==> src/rtl/mux_sel_sched.sv <==
// mux_sel_sched
//   Drives the select bus of a mux_set array during one sweep. On an accepted
//   start it emits CYC valid select vectors, where mux m selects
//   (base + m*stride) mod N and base advances by one per valid beat.
//
// Ports
//   clk        rising-edge clock
//   reset      synchronous, active-high
//   start      begin a sweep (honoured only while idle)
//   offset_in  initial base, reduced mod N on an accepted start
//   stride_in  per-mux stride, reduced mod N on an accepted start
//   stall      freezes the sweep while high
//   sel        per-mux select to mux_set
//   sel_valid  sel carries a counted beat this cycle
//   busy       sweep in progress
//   done       one-cycle pulse after the last beat
//   beat_cnt   beats issued in the current sweep
module mux_sel_sched #(
  parameter int unsigned N   = 4,
  parameter int unsigned M   = 3,
  parameter int unsigned CYC = 4,
  parameter int unsigned SW  = $clog2(N) - ((N != 1) ? 1 : 0) + 1
) (
  input  logic                       clk,
  input  logic                       reset,
  input  logic                       start,
  input  logic [SW-1:0]              offset_in,
  input  logic [SW-1:0]              stride_in,
  input  logic                       stall,
  output logic [SW-1:0]              sel [M-1:0],
  output logic                       sel_valid,
  output logic                       busy,
  output logic                       done,
  output logic [$clog2(CYC+1)-1:0]   beat_cnt
);

  localparam int unsigned CW = $clog2(CYC + 1);
  localparam logic [CW-1:0] CYC_C = CW'(CYC);
  localparam logic [SW-1:0] NM1_C = SW'(N - 1);

  typedef enum logic [1:0] {
    S_IDLE,
    S_RUN,
    S_DONE
  } state_t;

  state_t          r_state;
  state_t          w_state_nxt;

  logic [SW-1:0]   r_base;
  logic [SW-1:0]   r_stride;
  logic [SW-1:0]   r_sel [M-1:0];
  logic            r_sel_valid;
  logic [CW-1:0]   r_beat_cnt;

  logic            w_accept;
  logic            w_beat;
  logic            w_issue;
  logic [SW-1:0]   w_off_mod;
  logic [SW-1:0]   w_str_mod;
  logic [SW-1:0]   w_issue_base;
  logic [SW-1:0]   w_issue_stride;
  logic [SW-1:0]   w_base_inc;
  logic [SW-1:0]   w_sel_nxt [M-1:0];

  // Reduce (not truncate) the captured operands; N need not be a power of 2.
  assign w_off_mod = SW'(32'(offset_in) % N);
  assign w_str_mod = SW'(32'(stride_in) % N);

  // ---------------------------------------------------------------------------
  // FSM
  // ---------------------------------------------------------------------------
  always_ff @(posedge clk) begin
    if (reset) begin
      r_state <= S_IDLE;
    end else begin
      r_state <= w_state_nxt;
    end
  end

  always_comb begin
    w_state_nxt = r_state;
    w_accept    = 1'b0;
    w_beat      = 1'b0;
    unique case (r_state)
      S_IDLE: begin
        if (start) begin
          w_accept    = 1'b1;
          w_state_nxt = S_RUN;
        end
      end
      S_RUN: begin
        if (r_beat_cnt == CYC_C) begin
          w_state_nxt = S_DONE;
        end else if (!stall) begin
          w_beat = 1'b1;
        end
      end
      S_DONE: begin
        w_state_nxt = S_IDLE;
      end
      default: begin
        w_state_nxt = S_IDLE;
      end
    endcase
  end

  // ---------------------------------------------------------------------------
  // Beat generation
  // The first beat is issued on the accepting edge straight from the reduced
  // inputs, which gives the one-cycle start-to-first-beat latency; later beats
  // use the stored base/stride.
  // ---------------------------------------------------------------------------
  assign w_issue        = w_accept | w_beat;
  assign w_issue_base   = w_accept ? w_off_mod : r_base;
  assign w_issue_stride = w_accept ? w_str_mod : r_stride;
  assign w_base_inc     = (w_issue_base == NM1_C) ? '0 : w_issue_base + SW'(1);

  // Operands are < N and m < M, so the 32-bit sum cannot overflow before mod.
  always_comb begin
    for (int unsigned m = 0; m < M; m++) begin
      w_sel_nxt[m] = SW'((32'(w_issue_base) + m * 32'(w_issue_stride)) % N);
    end
  end

  always_ff @(posedge clk) begin
    if (reset) begin
      r_base      <= '0;
      r_stride    <= '0;
      r_sel_valid <= 1'b0;
      r_beat_cnt  <= '0;
      for (int unsigned m = 0; m < M; m++) begin
        r_sel[m] <= '0;
      end
    end else begin
      r_sel_valid <= w_issue;
      if (w_issue) begin
        r_base     <= w_base_inc;
        r_stride   <= w_issue_stride;
        r_beat_cnt <= w_accept ? CW'(1) : r_beat_cnt + CW'(1);
        for (int unsigned m = 0; m < M; m++) begin
          r_sel[m] <= w_sel_nxt[m];
        end
      end else if (r_state == S_DONE) begin
        // Leaving DONE: idle outputs return to zero.
        r_beat_cnt <= '0;
        for (int unsigned m = 0; m < M; m++) begin
          r_sel[m] <= '0;
        end
      end
    end
  end

  assign sel       = r_sel;
  assign sel_valid = r_sel_valid;
  assign busy      = (r_state == S_RUN);
  assign done      = (r_state == S_DONE);
  assign beat_cnt  = r_beat_cnt;

endmodule

==> config.mk <==
export PLATFORM = ihp-sg13g2
export DESIGN_NAME = mux_sel_sched
export DESIGN_NICKNAME = d
export VERILOG_FILES = /design/src/rtl/mux_sel_sched.sv
export SDC_FILE = /design/constraint.sdc
export NUM_CORES = 1
export LEC_CHECK = 0
export BUFFER_PORTS_ARGS = -buffer_cell sg13g2_buf_2
export CORE_AREA = 18 18 81 84
export DETAILED_ROUTE_END_ITERATION = 12
export DIE_AREA = 0 0 99 102
export PLACE_DENSITY = 0.61
export SYNTH_ARGS = -nofsm -noshare
export SYNTH_HDL_FRONTEND = slang
export SYNTH_SLANG_ARGS = --single-unit
==> constraint.sdc <==
create_clock -name clk -period 1.5 [get_ports clk]
set_clock_uncertainty 0.1 [all_clocks]
set_input_delay 0.15 -clock clk [delete_from_list [all_inputs] [get_ports clk]]
set_output_delay 0.15 -clock clk [all_outputs]
set_load 0.02 [all_outputs]
==> flow_metrics.env, run 1 <==
export IMPL_die_h_um=102
export IMPL_grt_max_degree=9
export IMPL_start_kind="flip-flop"
export IMPL_cts_sinks=15
export IMPL_coreArea_sq_um=4010
export IMPL_status="finished, final reports clean"
export IMPL_leakagePower_nw=138
export IMPL_post_drt_wl_per_cell_um=20.6
export IMPL_n_tap_cell=0
export IMPL_final_max_slew_viol_count=0
export IMPL_area_delta_synth_final_pct=18.9
export IMPL_synth_simple_gate_area_frac=0.170
export IMPL_hold_viol=0
export IMPL_seq_area_frac_synth=0.469
export IMPL_die_area_sq_um=10100
export IMPL_setup_ws_ns=0.276
export IMPL_clockBufferDepth=2
export IMPL_drv_fanout=0
export IMPL_synth_comb_area_leader="compound AO/OA/AOI/OAI gates"
export IMPL_finalSetupTns_ns=0
export IMPL_grtUsagemetal4=0
export IMPL_synthMuxAreaShare=0.0232
export IMPL_synth_xor_area_frac=0.102
export IMPL_cts_root_buf="buf_2"
export IMPL_grt_antenna_before_repair=0
export IMPL_synth_compound_area_share=0.176
export IMPL_hold_start="stride_in[1]"
export IMPL_drt_iter0_markers=44
export IMPL_clock_latency_ns=0.18
export IMPL_syn_avg_cell_area_sq_um=16.0
export IMPL_reg2reg_slack_ns=0.28
export IMPL_reg2reg_from="beat_cnt[0]$_SDFFE_PP0P_"
export IMPL_htree_num_levels=2
export IMPL_ant_nets=0
export IMPL_synth_seq_cells=15
export IMPL_hold_depth=3
export IMPL_synth_cells=98
export IMPL_n_antenna_cell=0
export IMPL_max_freq_mhz=817
export IMPL_detail_route_first_pass_iterations=4
export IMPL_rsz0062_at_grt="false"
export IMPL_use_metal2=0.104
export IMPL_drc=0
export IMPL_rr_worst_depth=6
export IMPL_hpwl_um=2220
export IMPL_num_vias=726
export IMPL_min_period_ns=1.22
export IMPL_drive_gt1_frac=0.215
export IMPL_critPathRequiredTime_ns=1.47
export IMPL_wl_um=2780
export IMPL_num_io_pins=20
export IMPL_finalCritPeriodShare=0.816
export IMPL_crit_arrival_ns=1.19
export IMPL_synth_area_sq_um=1570
export IMPL_hold_end="r_stride[1]$_SDFFE_PP0P_"
export IMPL_die_width_um=99
export IMPL_max_cap_violations=0
export IMPL_overflow=0
export IMPL_dp_cells=129
export IMPL_fin_nets=144
export IMPL_relSlewSlack=0.903
export IMPL_pre_cts_ws_ns=0.298
export IMPL_gp_congestion=0.479
export IMPL_rows=17
export IMPL_criticalPathCategory="flip-flop to flip-flop"
export IMPL_path_clk_slew_ns=0.05
export IMPL_final_cells=135
export IMPL_setup_viol=0
export IMPL_post_layout_total_power_mw=0.866
export IMPL_start_util=0.390
export IMPL_ys_types=23
export IMPL_rr_endpoint="sel[3]$_SDFFE_PP0P_"
export IMPL_cts_tree="built"
export IMPL_numCtsBuffers=5
export IMPL_grt_pass1_wl_um=4590
export IMPL_critPathCaptureType="flip-flop"
export IMPL_io_buffers=19
export IMPL_cp_max_fo=6
export IMPL_hp_class="input port to flip-flop"
export IMPL_synth_warnings=1
export IMPL_cts_setup_buffers=0
export IMPL_avgViaCountPerCell=5.38
export IMPL_cts_hold_buffers=0
export IMPL_cts_resized=0
export IMPL_top_usage_layer="Metal2"
export IMPL_power_density_nw_per_um2=465
export IMPL_track_usage=0.0428
export IMPL_grt_pass1_vias=777
export IMPL_vdd_drop_max_v=0.00228
export IMPL_worstMarginPinSlew_ns=0.243
export IMPL_metal3_usage=0.0699
## cell usage after synthesis, drive strengths merged
cell type | count | area (sq um)
inv | 5 | 32.7
nor2 | 8 | 61.7
and2 | 4 | 36.3
nand3 | 2 | 18.1
nor3 | 3 | 27.2
mux2 | 2 | 36.3
xor2 | 6 | 87.1
a21oi | 15 | 147
nand3b | 2 | 25.4
nand2 | 11 | 79.8
xnor2 | 5 | 72.6
a221oi | 2 | 29.0
a21o | 2 | 25.4
nand2b | 2 | 18.1
o21ai | 7 | 63.5
dfrbpq | 15 | 735
buf | 5 | 52.6
tiehi | 1 | 7.26
a22oi | 1 | 10.8
## how the worst max path moves through the flow
stage,slack (ns),endpoint,startpoint
final,0.28,sel[3]$_SDFFE_PP0P_,beat_cnt[0]$_SDFFE_PP0P_
after floorplan,0.42,sel[1]$_SDFFE_PP0P_,beat_cnt[0]$_SDFFE_PP0P_
after CTS,0.28,sel[0]$_SDFFE_PP0P_,r_state[0]$_SDFFE_PP0P_
after global routing,0.13,sel[3]$_SDFFE_PP0P_,r_state[0]$_SDFFE_PP0P_
after detailed placement,0.30,sel[3]$_SDFFE_PP0P_,r_state[0]$_SDFFE_PP0P_
after global placement,0.33,sel[3]$_SDFFE_PP0P_,r_state[0]$_SDFFE_PP0P_
## area by class of cell
cell class | instances | area (sq um)
clock buffers | 5 | 45.4
clock inverters | 1 | 5.44
fillers | 262 | 2150
inverters | 5 | 32.7
multi-input cells | 72 | 738
flip-flops and latches | 15 | 735
tie cells | 15 | 109
repair buffers | 22 | 196
## registers in the layout (all words and copies together), names as in the netlist
| register | cells |
|---|---|
| sel | 5 |
| beat_cnt | 3 |
| r_base | 2 |
| r_state | 2 |
| r_stride | 2 |
| sel_valid | 1 |
## kinds of logic (layout without fill, tap and decap cells)
family | Yosys count | after routing
simple gates | 32 | 32
compound gates | 27 | 27
flops | 15 | 15
xor+xnor | 11 | 11
buf+inv | 10 | 33
mux | 2 | 2
other cells | 1 | 15
## through the flow
stage	area, sq um	utilization	hold WS (ns)
2_1_floorplan	1670	-	0.156
3_3_place_gp	1810	0.452	0.201
3_5_place_dp	1810	0.452	0.215
4_1_cts	1860	0.464	0.0366
5_1_grt	1860	0.464	0.0225
6_report	1860	0.464	0.0390
## per-layer routing
layer	up-vias	part of all wire	routed length, um
Metal5	-	0	0
Metal4	0	0.023	65
Metal3	12	0.45	1240
Metal2	315	0.53	1470
Metal1	399	-	-
## placed cells by master, fill, tap and decap left out
| cell | Yosys | final |
|---|---|---|
| buf_1 | 4 | 2 |
| mux2_1 | 2 | 2 |
| a21o_1 | 2 | 2 |
| buf_2 | 0 | 25 |
| xnor2_1 | 5 | 5 |
| nor2_1 | 7 | 7 |
| nand3_1 | 2 | 2 |
| nor2_2 | 1 | 1 |
| a21oi_1 | 13 | 13 |
| a21oi_2 | 2 | 2 |
| nand3b_1 | 2 | 2 |
| and2_1 | 4 | 4 |
| inv_4 | 1 | 1 |
| nand2_1 | 11 | 11 |
| nor3_1 | 3 | 3 |
| dfrbpq_1 | 15 | 15 |
| tiehi | 1 | 15 |
| o21ai_1 | 7 | 7 |
| inv_1 | 4 | 5 |
| a22oi_1 | 1 | 1 |
| a221oi_1 | 2 | 2 |
| nand2b_1 | 2 | 2 |
| xor2_1 | 6 | 6 |
## worst max-delay path, stage by stage (launching register included)
cell	delay, ns
dfrbpq_1	0.23
inv_4	0.04
nand3b_1	0.20
and2_1	0.17
buf_1	0.14
a221oi_1	0.17
nor3_1	0.06
## power breakdown
group | internal [mW] | switching (mW)
clock | 0.0678 | 0.0909
combinational | 0.0508 | 0.0687
sequential | 0.572 | 0.0157
total | 0.691 | 0.175
Power figures use the tool's default switching activity.
==> run 2, diff against run 1 <==
PLACE_DENSITY = 0.63   (was 0.61)
clock period = 1.05 ns   (was 1.5 ns; I/O delays follow)
==> flow_metrics.env, run 2 (same netlist as run 1, synthesis figures left out) <==
export IMPL_hpwl_um=2460
export IMPL_largest_reg_flops=5
export IMPL_post_layout_total_power_mw=1.27
export IMPL_drv_fanout=0
export IMPL_dp_cells=141
export IMPL_clockBufferDepth=2
export IMPL_cts_tree="built"
export IMPL_htree_num_levels=2
export IMPL_ant_nets=0
export IMPL_post_drt_wl_per_cell_um=20.5
export IMPL_pre_cts_ws_ns=-0.00292
export IMPL_hold_viol=0
export IMPL_nFillCells=264
export IMPL_clock_latency_ns=0.18
export IMPL_detail_route_first_pass_iterations=2
export IMPL_crit_buf_inv=2
export IMPL_die_h_um=102
export IMPL_cts_sinks=15
export IMPL_start_util=0.390
export IMPL_grt_pass1_wl_um=5250
export IMPL_power_density_nw_per_um2=617
export IMPL_overflow=0
export IMPL_path_clk_slew_ns=0.05
export IMPL_die_area_sq_um=10100
export IMPL_die_width_um=99
export IMPL_criticalPathCategory="flip-flop to flip-flop"
export IMPL_grt_max_degree=9
export IMPL_track_usage=0.0489
export IMPL_grt_pass1_vias=826
export IMPL_area_delta_synth_final_pct=31.1
export IMPL_vdd_drop_max_v=0.00545
export IMPL_hp_class="input port to flip-flop"
export IMPL_crit_path_top_delay_cell="dfrbpq_2"
export IMPL_num_vias=788
export IMPL_io_buffers=19
export IMPL_fin_util=0.512
export IMPL_grt_antenna_before_repair=0
export IMPL_num_io_pins=20
export IMPL_finalCritPeriodShare=0.977
export IMPL_status="finished, final reports clean"
export IMPL_drt_iter0_markers=41
export IMPL_max_cap_violations=0
export IMPL_final_cells=153
export IMPL_drc=0
export IMPL_relSlewSlack=0.938
export IMPL_coreArea_sq_um=4010
export IMPL_fin_nets=162
export IMPL_critPathRequiredTime_ns=1.02
export IMPL_final_max_slew_viol_count=0
export IMPL_cp_max_fo=8
export IMPL_crit_chain="inv_4 -> nand3b_1 -> and2_2 -> buf_1 -> a221oi_1 -> nor2_1"
export IMPL_final_common_cell="buf_2"
export IMPL_wl_um=3140
export IMPL_avgViaCountPerCell=5.15
export IMPL_critPathCaptureType="flip-flop"
export IMPL_n_antenna_cell=0
export IMPL_n_tap_cell=0
export IMPL_crit_family="simple AND/OR/NAND/NOR gates"
export IMPL_setup_viol=0
export IMPL_cts_root_buf="buf_2"
export IMPL_max_stage_delay_ns=0.20
export IMPL_setup_ws_ns=0.0238
export IMPL_layout_common_cells="buf_2 (31), tiehi (15), dfrbpq_1 (12)"
export IMPL_gp_congestion=0.487
export IMPL_crit_arrival_ns=0.99
export IMPL_worstMarginPinSlew_ns=0.156
export IMPL_rows=17
export IMPL_max_freq_mhz=974
export IMPL_start_kind="flip-flop"
export IMPL_numCtsBuffers=5
export IMPL_drive_gt1_frac=0.288
export IMPL_rsz0062_at_grt="true"
export IMPL_min_period_ns=1.03
export IMPL_leakagePower_nw=127
==> run 2: cell count changes in the layout (fill, tap and decap cells not counted), moves of 2 or more <==
cell           delta
a21oi_1           -2
a21oi_2           +2
and2_1            -2
and2_2            +2
buf_1             +9
buf_2             +6
dfrbpq_1          -3
dfrbpq_2          +3
dlygate4sd3_1     +2
==> run 2: metrics by stage <==
| step | hold WS (ns) | TNS (ns) | area (sq um) |
|---|---|---|---|
| floorplan | 0.111 | 0 | 1670 |
| global placement | 0.161 | 0 | 1910 |
| detailed placement | 0.172 | -0.00292 | 1910 |
| CTS | 0.0178 | 0 | 1990 |
| global route | 0.0148 | -0.0998 | 2050 |
| finish | 0.0209 | 0 | 2050 |
==> run 2: report_power, final <==
| part | total, mW | internal (mW) | switching [mW] |
|---|---|---|---|
| registers | 0.839 | 0.819 | 0.0198 |
| logic | 0.202 | 0.0915 | 0.111 |
| clock network | 0.226 | 0.0969 | 0.129 |
| total | 1.27 | 1.01 | 0.259 |
==> run 2: worst register-to-register path, delay by kind of cell (launching register included) <==
kind	cells	stage delay, ns
buffers and inverters	2	0.12
AOI/OAI and AO/OA	1	0.17
and+or+nand+nor	3	0.33
DFF	1	0.20
==> run 2: cell type report <==
cell class	count	area, sq um	area share
inverters	5	32.7	0.0159
flip-flops and latches	15	740	0.361
clock inverters	1	5.44	0.00265
multi-input cells	72	757	0.369
tie cells	15	109	0.0531
clock buffers	5	45.4	0.0221
repair buffers	40	363	0.177
==> run 2: final timing paths <==
kind                                               start  slack (ns)  depth (start not counted)                        to
worst max-delay path            beat_cnt[0]$_SDFFE_PP0P_        0.02                          6       sel[1]$_SDFFE_PP0P_
worst min-delay path                        stride_in[0]        0.02                          3  r_stride[0]$_SDFFE_PP0P_
worst max register to register  beat_cnt[0]$_SDFFE_PP0P_        0.02                          6       sel[1]$_SDFFE_PP0P_
worst min register to register  r_stride[1]$_SDFFE_PP0P_        0.22                          2  r_stride[1]$_SDFFE_PP0P_
==> run 2: layer usage <==
layer   up-vias  track usage  wire length (um)
Metal3        4       0.0754              1360
Metal2      348        0.125              1760
Metal1      436            -                 -
Metal4        0            0                27
Metal5        -            0                 0
==> run 2: timing repair <==
item / CTS / global route
hold buffers: 2 / 0
resized for setup: 1 / 10
pin swaps: 0 / 5
endpoints found under the setup margin: 4 / 14
setup buffers: 0 / 4
hold endpoints to repair: 3 / 0
==> run 3, diff against run 2 <==
--- a/config.mk
+++ b/config.mk
@@ -6,9 +6,9 @@
 export NUM_CORES = 1
 export LEC_CHECK = 0
-export BUFFER_PORTS_ARGS = -buffer_cell sg13g2_buf_2
 export CORE_AREA = 18 18 81 84
 export DETAILED_ROUTE_END_ITERATION = 12
 export DIE_AREA = 0 0 99 102
-export PLACE_DENSITY = 0.63
+export DONT_BUFFER_PORTS = 1
+export PLACE_DENSITY = 0.57
 export SYNTH_ARGS = -nofsm -noshare
 export SYNTH_HDL_FRONTEND = slang
==> constraint.sdc (replaced) <==
create_clock -name clk -period 1.05 [get_ports clk]
set_clock_uncertainty 0.1 [all_clocks]
set_input_delay 0 -clock clk [delete_from_list [all_inputs] [get_ports clk]]
set_output_delay 0 -clock clk [all_outputs]
set_load 0.02 [all_outputs]
==> flow_metrics.env, run 3 (same netlist as run 1, synthesis figures left out) <==
export IMPL_status="finished with violations"
export IMPL_violations="negative hold slack"
export IMPL_detail_route_first_pass_iterations=3
export IMPL_cts_root_buf="buf_2"
export IMPL_drc=0
export IMPL_coreArea_sq_um=4010
export IMPL_rows=17
export IMPL_n_antenna_cell=0
export IMPL_grt_max_degree=10
export IMPL_max_freq_mhz=966
export IMPL_area_delta_synth_final_pct=25.4
export IMPL_cts_tree="built"
export IMPL_grt_pass1_wl_um=4560
export IMPL_finalCritPeriodShare=0.986
export IMPL_die_h_um=102
export IMPL_layout_common_cells="buf_1 (16), tiehi (15), a21oi_1 (12)"
export IMPL_hold_viol=8
export IMPL_start_util=0.390
export IMPL_ant_nets=0
export IMPL_hp_class="input port to flip-flop"
export IMPL_track_usage=0.0444
export IMPL_drive_gt1_frac=0.184
export IMPL_num_io_pins=20
export IMPL_clockBufferDepth=2
export IMPL_final_cells=141
export IMPL_max_cap_violations=0
export IMPL_die_area_sq_um=10100
export IMPL_htree_num_levels=2
export IMPL_fin_nets=148
export IMPL_final_max_slew_viol_count=0
export IMPL_critPathCaptureType="flip-flop"
export IMPL_criticalPathCategory="flip-flop to flip-flop"
export IMPL_overflow=0
export IMPL_power_density_nw_per_um2=648
export IMPL_cts_hold_buffers=5
export IMPL_clock_latency_ns=0.19
export IMPL_grt_pass1_vias=728
export IMPL_cts_sinks=15
export IMPL_min_period_ns=1.03
export IMPL_crit_arrival_ns=1.02
export IMPL_drt_iter0_markers=47
export IMPL_cp_max_fo=6
export IMPL_leakagePower_nw=135
export IMPL_critPathRequiredTime_ns=1.03
export IMPL_final_common_cell="buf_1"
export IMPL_die_width_um=99
export IMPL_drv_fanout=0
export IMPL_n_tap_cell=0
export IMPL_worst_hold_slack_ns=-0.250
export IMPL_io_buffers=0
export IMPL_rsz0062_at_grt="true"
export IMPL_vdd_drop_max_v=0.00485
export IMPL_fin_util=0.490
export IMPL_num_vias=716
export IMPL_largest_reg_flops=5
export IMPL_setup_viol=0
export IMPL_gp_congestion=0.474
export IMPL_relSlewSlack=0.930
export IMPL_wl_um=2860
export IMPL_post_drt_wl_per_cell_um=20.3
export IMPL_dpl_cell_area_sq_um=1760
export IMPL_avgViaCountPerCell=5.08
export IMPL_worstMarginPinSlew_ns=0.177
export IMPL_dp_cells=125
export IMPL_final_area_sq_um=1960
export IMPL_start_kind="flip-flop"
export IMPL_numCtsBuffers=5
export IMPL_path_clk_slew_ns=0.06
export IMPL_hpwl_um=2300
export IMPL_grt_antenna_before_repair=0
run 3: cell count changes in the layout (fill, tap and decap cells not counted), moves of 2 or more:
cell           before  now
dfrbpq_2            3    5
buf_2              31   11
buf_1              11   16
dlygate4sd3_1       2    5
dfrbpq_1           12   10
run 3: where the power goes:
part / internal [mW] / switching [mW] / total (mW)
registers: 0.820 / 0.0323 / 0.852
logic: 0.0767 / 0.0859 / 0.163
clock network: 0.118 / 0.139 / 0.257
run 3: metrics by stage:
stage / TNS [ns] / total power, mW / worst slack [ns]
after floorplan: 0 / 0.967 / 0.00611
after global placement: -0.0395 / 0.998 / -0.0224
after detailed placement: -0.0394 / 0.999 / -0.0227
after CTS: 0 / 1.28 / 0.00113
after global routing: -0.107 / 1.33 / -0.0404
final: 0 / 1.27 / 0.0150
run 3: worst max-delay path: stages, from the launching register on:
cell	delay (ns)
dfrbpq_2	0.20
inv_4	0.03
nand3b_1	0.14
and2_1	0.12
buf_4	0.09
a221oi_1	0.17
nor3_2	0.07
run 3: path summary, 6_finish.rpt:
kind,from,end,depth (start not counted),slack [ns]
hold / removal,reset,r_stride[1]$_SDFFE_PP0P_,1,-0.25
hold reg to reg,r_stride[1]$_SDFFE_PP0P_,r_stride[1]$_SDFFE_PP0P_,2,0.22
setup reg to reg,beat_cnt[0]$_SDFFE_PP0P_,sel[3]$_SDFFE_PP0P_,6,0.02
setup / recovery,beat_cnt[0]$_SDFFE_PP0P_,sel[3]$_SDFFE_PP0P_,6,0.02
run 3: repair_timing:
| action | in CTS | in global routing |
|---|---|---|
| resized for setup | 3 | 9 |
| setup buffers | 1 | 2 |
| cloned | 0 | 0 |
| setup endpoints to repair | 6 | 9 |
| pin swaps | 0 | 5 |
| endpoints found under the hold margin | 15 | 8 |
run 3: layout make-up:
cell class | count | area (sq um)
multi-input combinational | 72 | 760
tie | 15 | 109
fill | 248 | 2050
timing repair buffer | 26 | 252
clock buffer | 7 | 59.9
clock inverter | 1 | 5.44
inverter | 5 | 32.7
sequential | 15 | 744
run 3: routing by layer:
layer,routed length (um),GRT usage,vias to the layer above
Metal1,-,-,412
Metal2,1610,0.114,302
Metal3,1250,0.0680,2
Metal5,0,0,-
Metal4,2,0,0
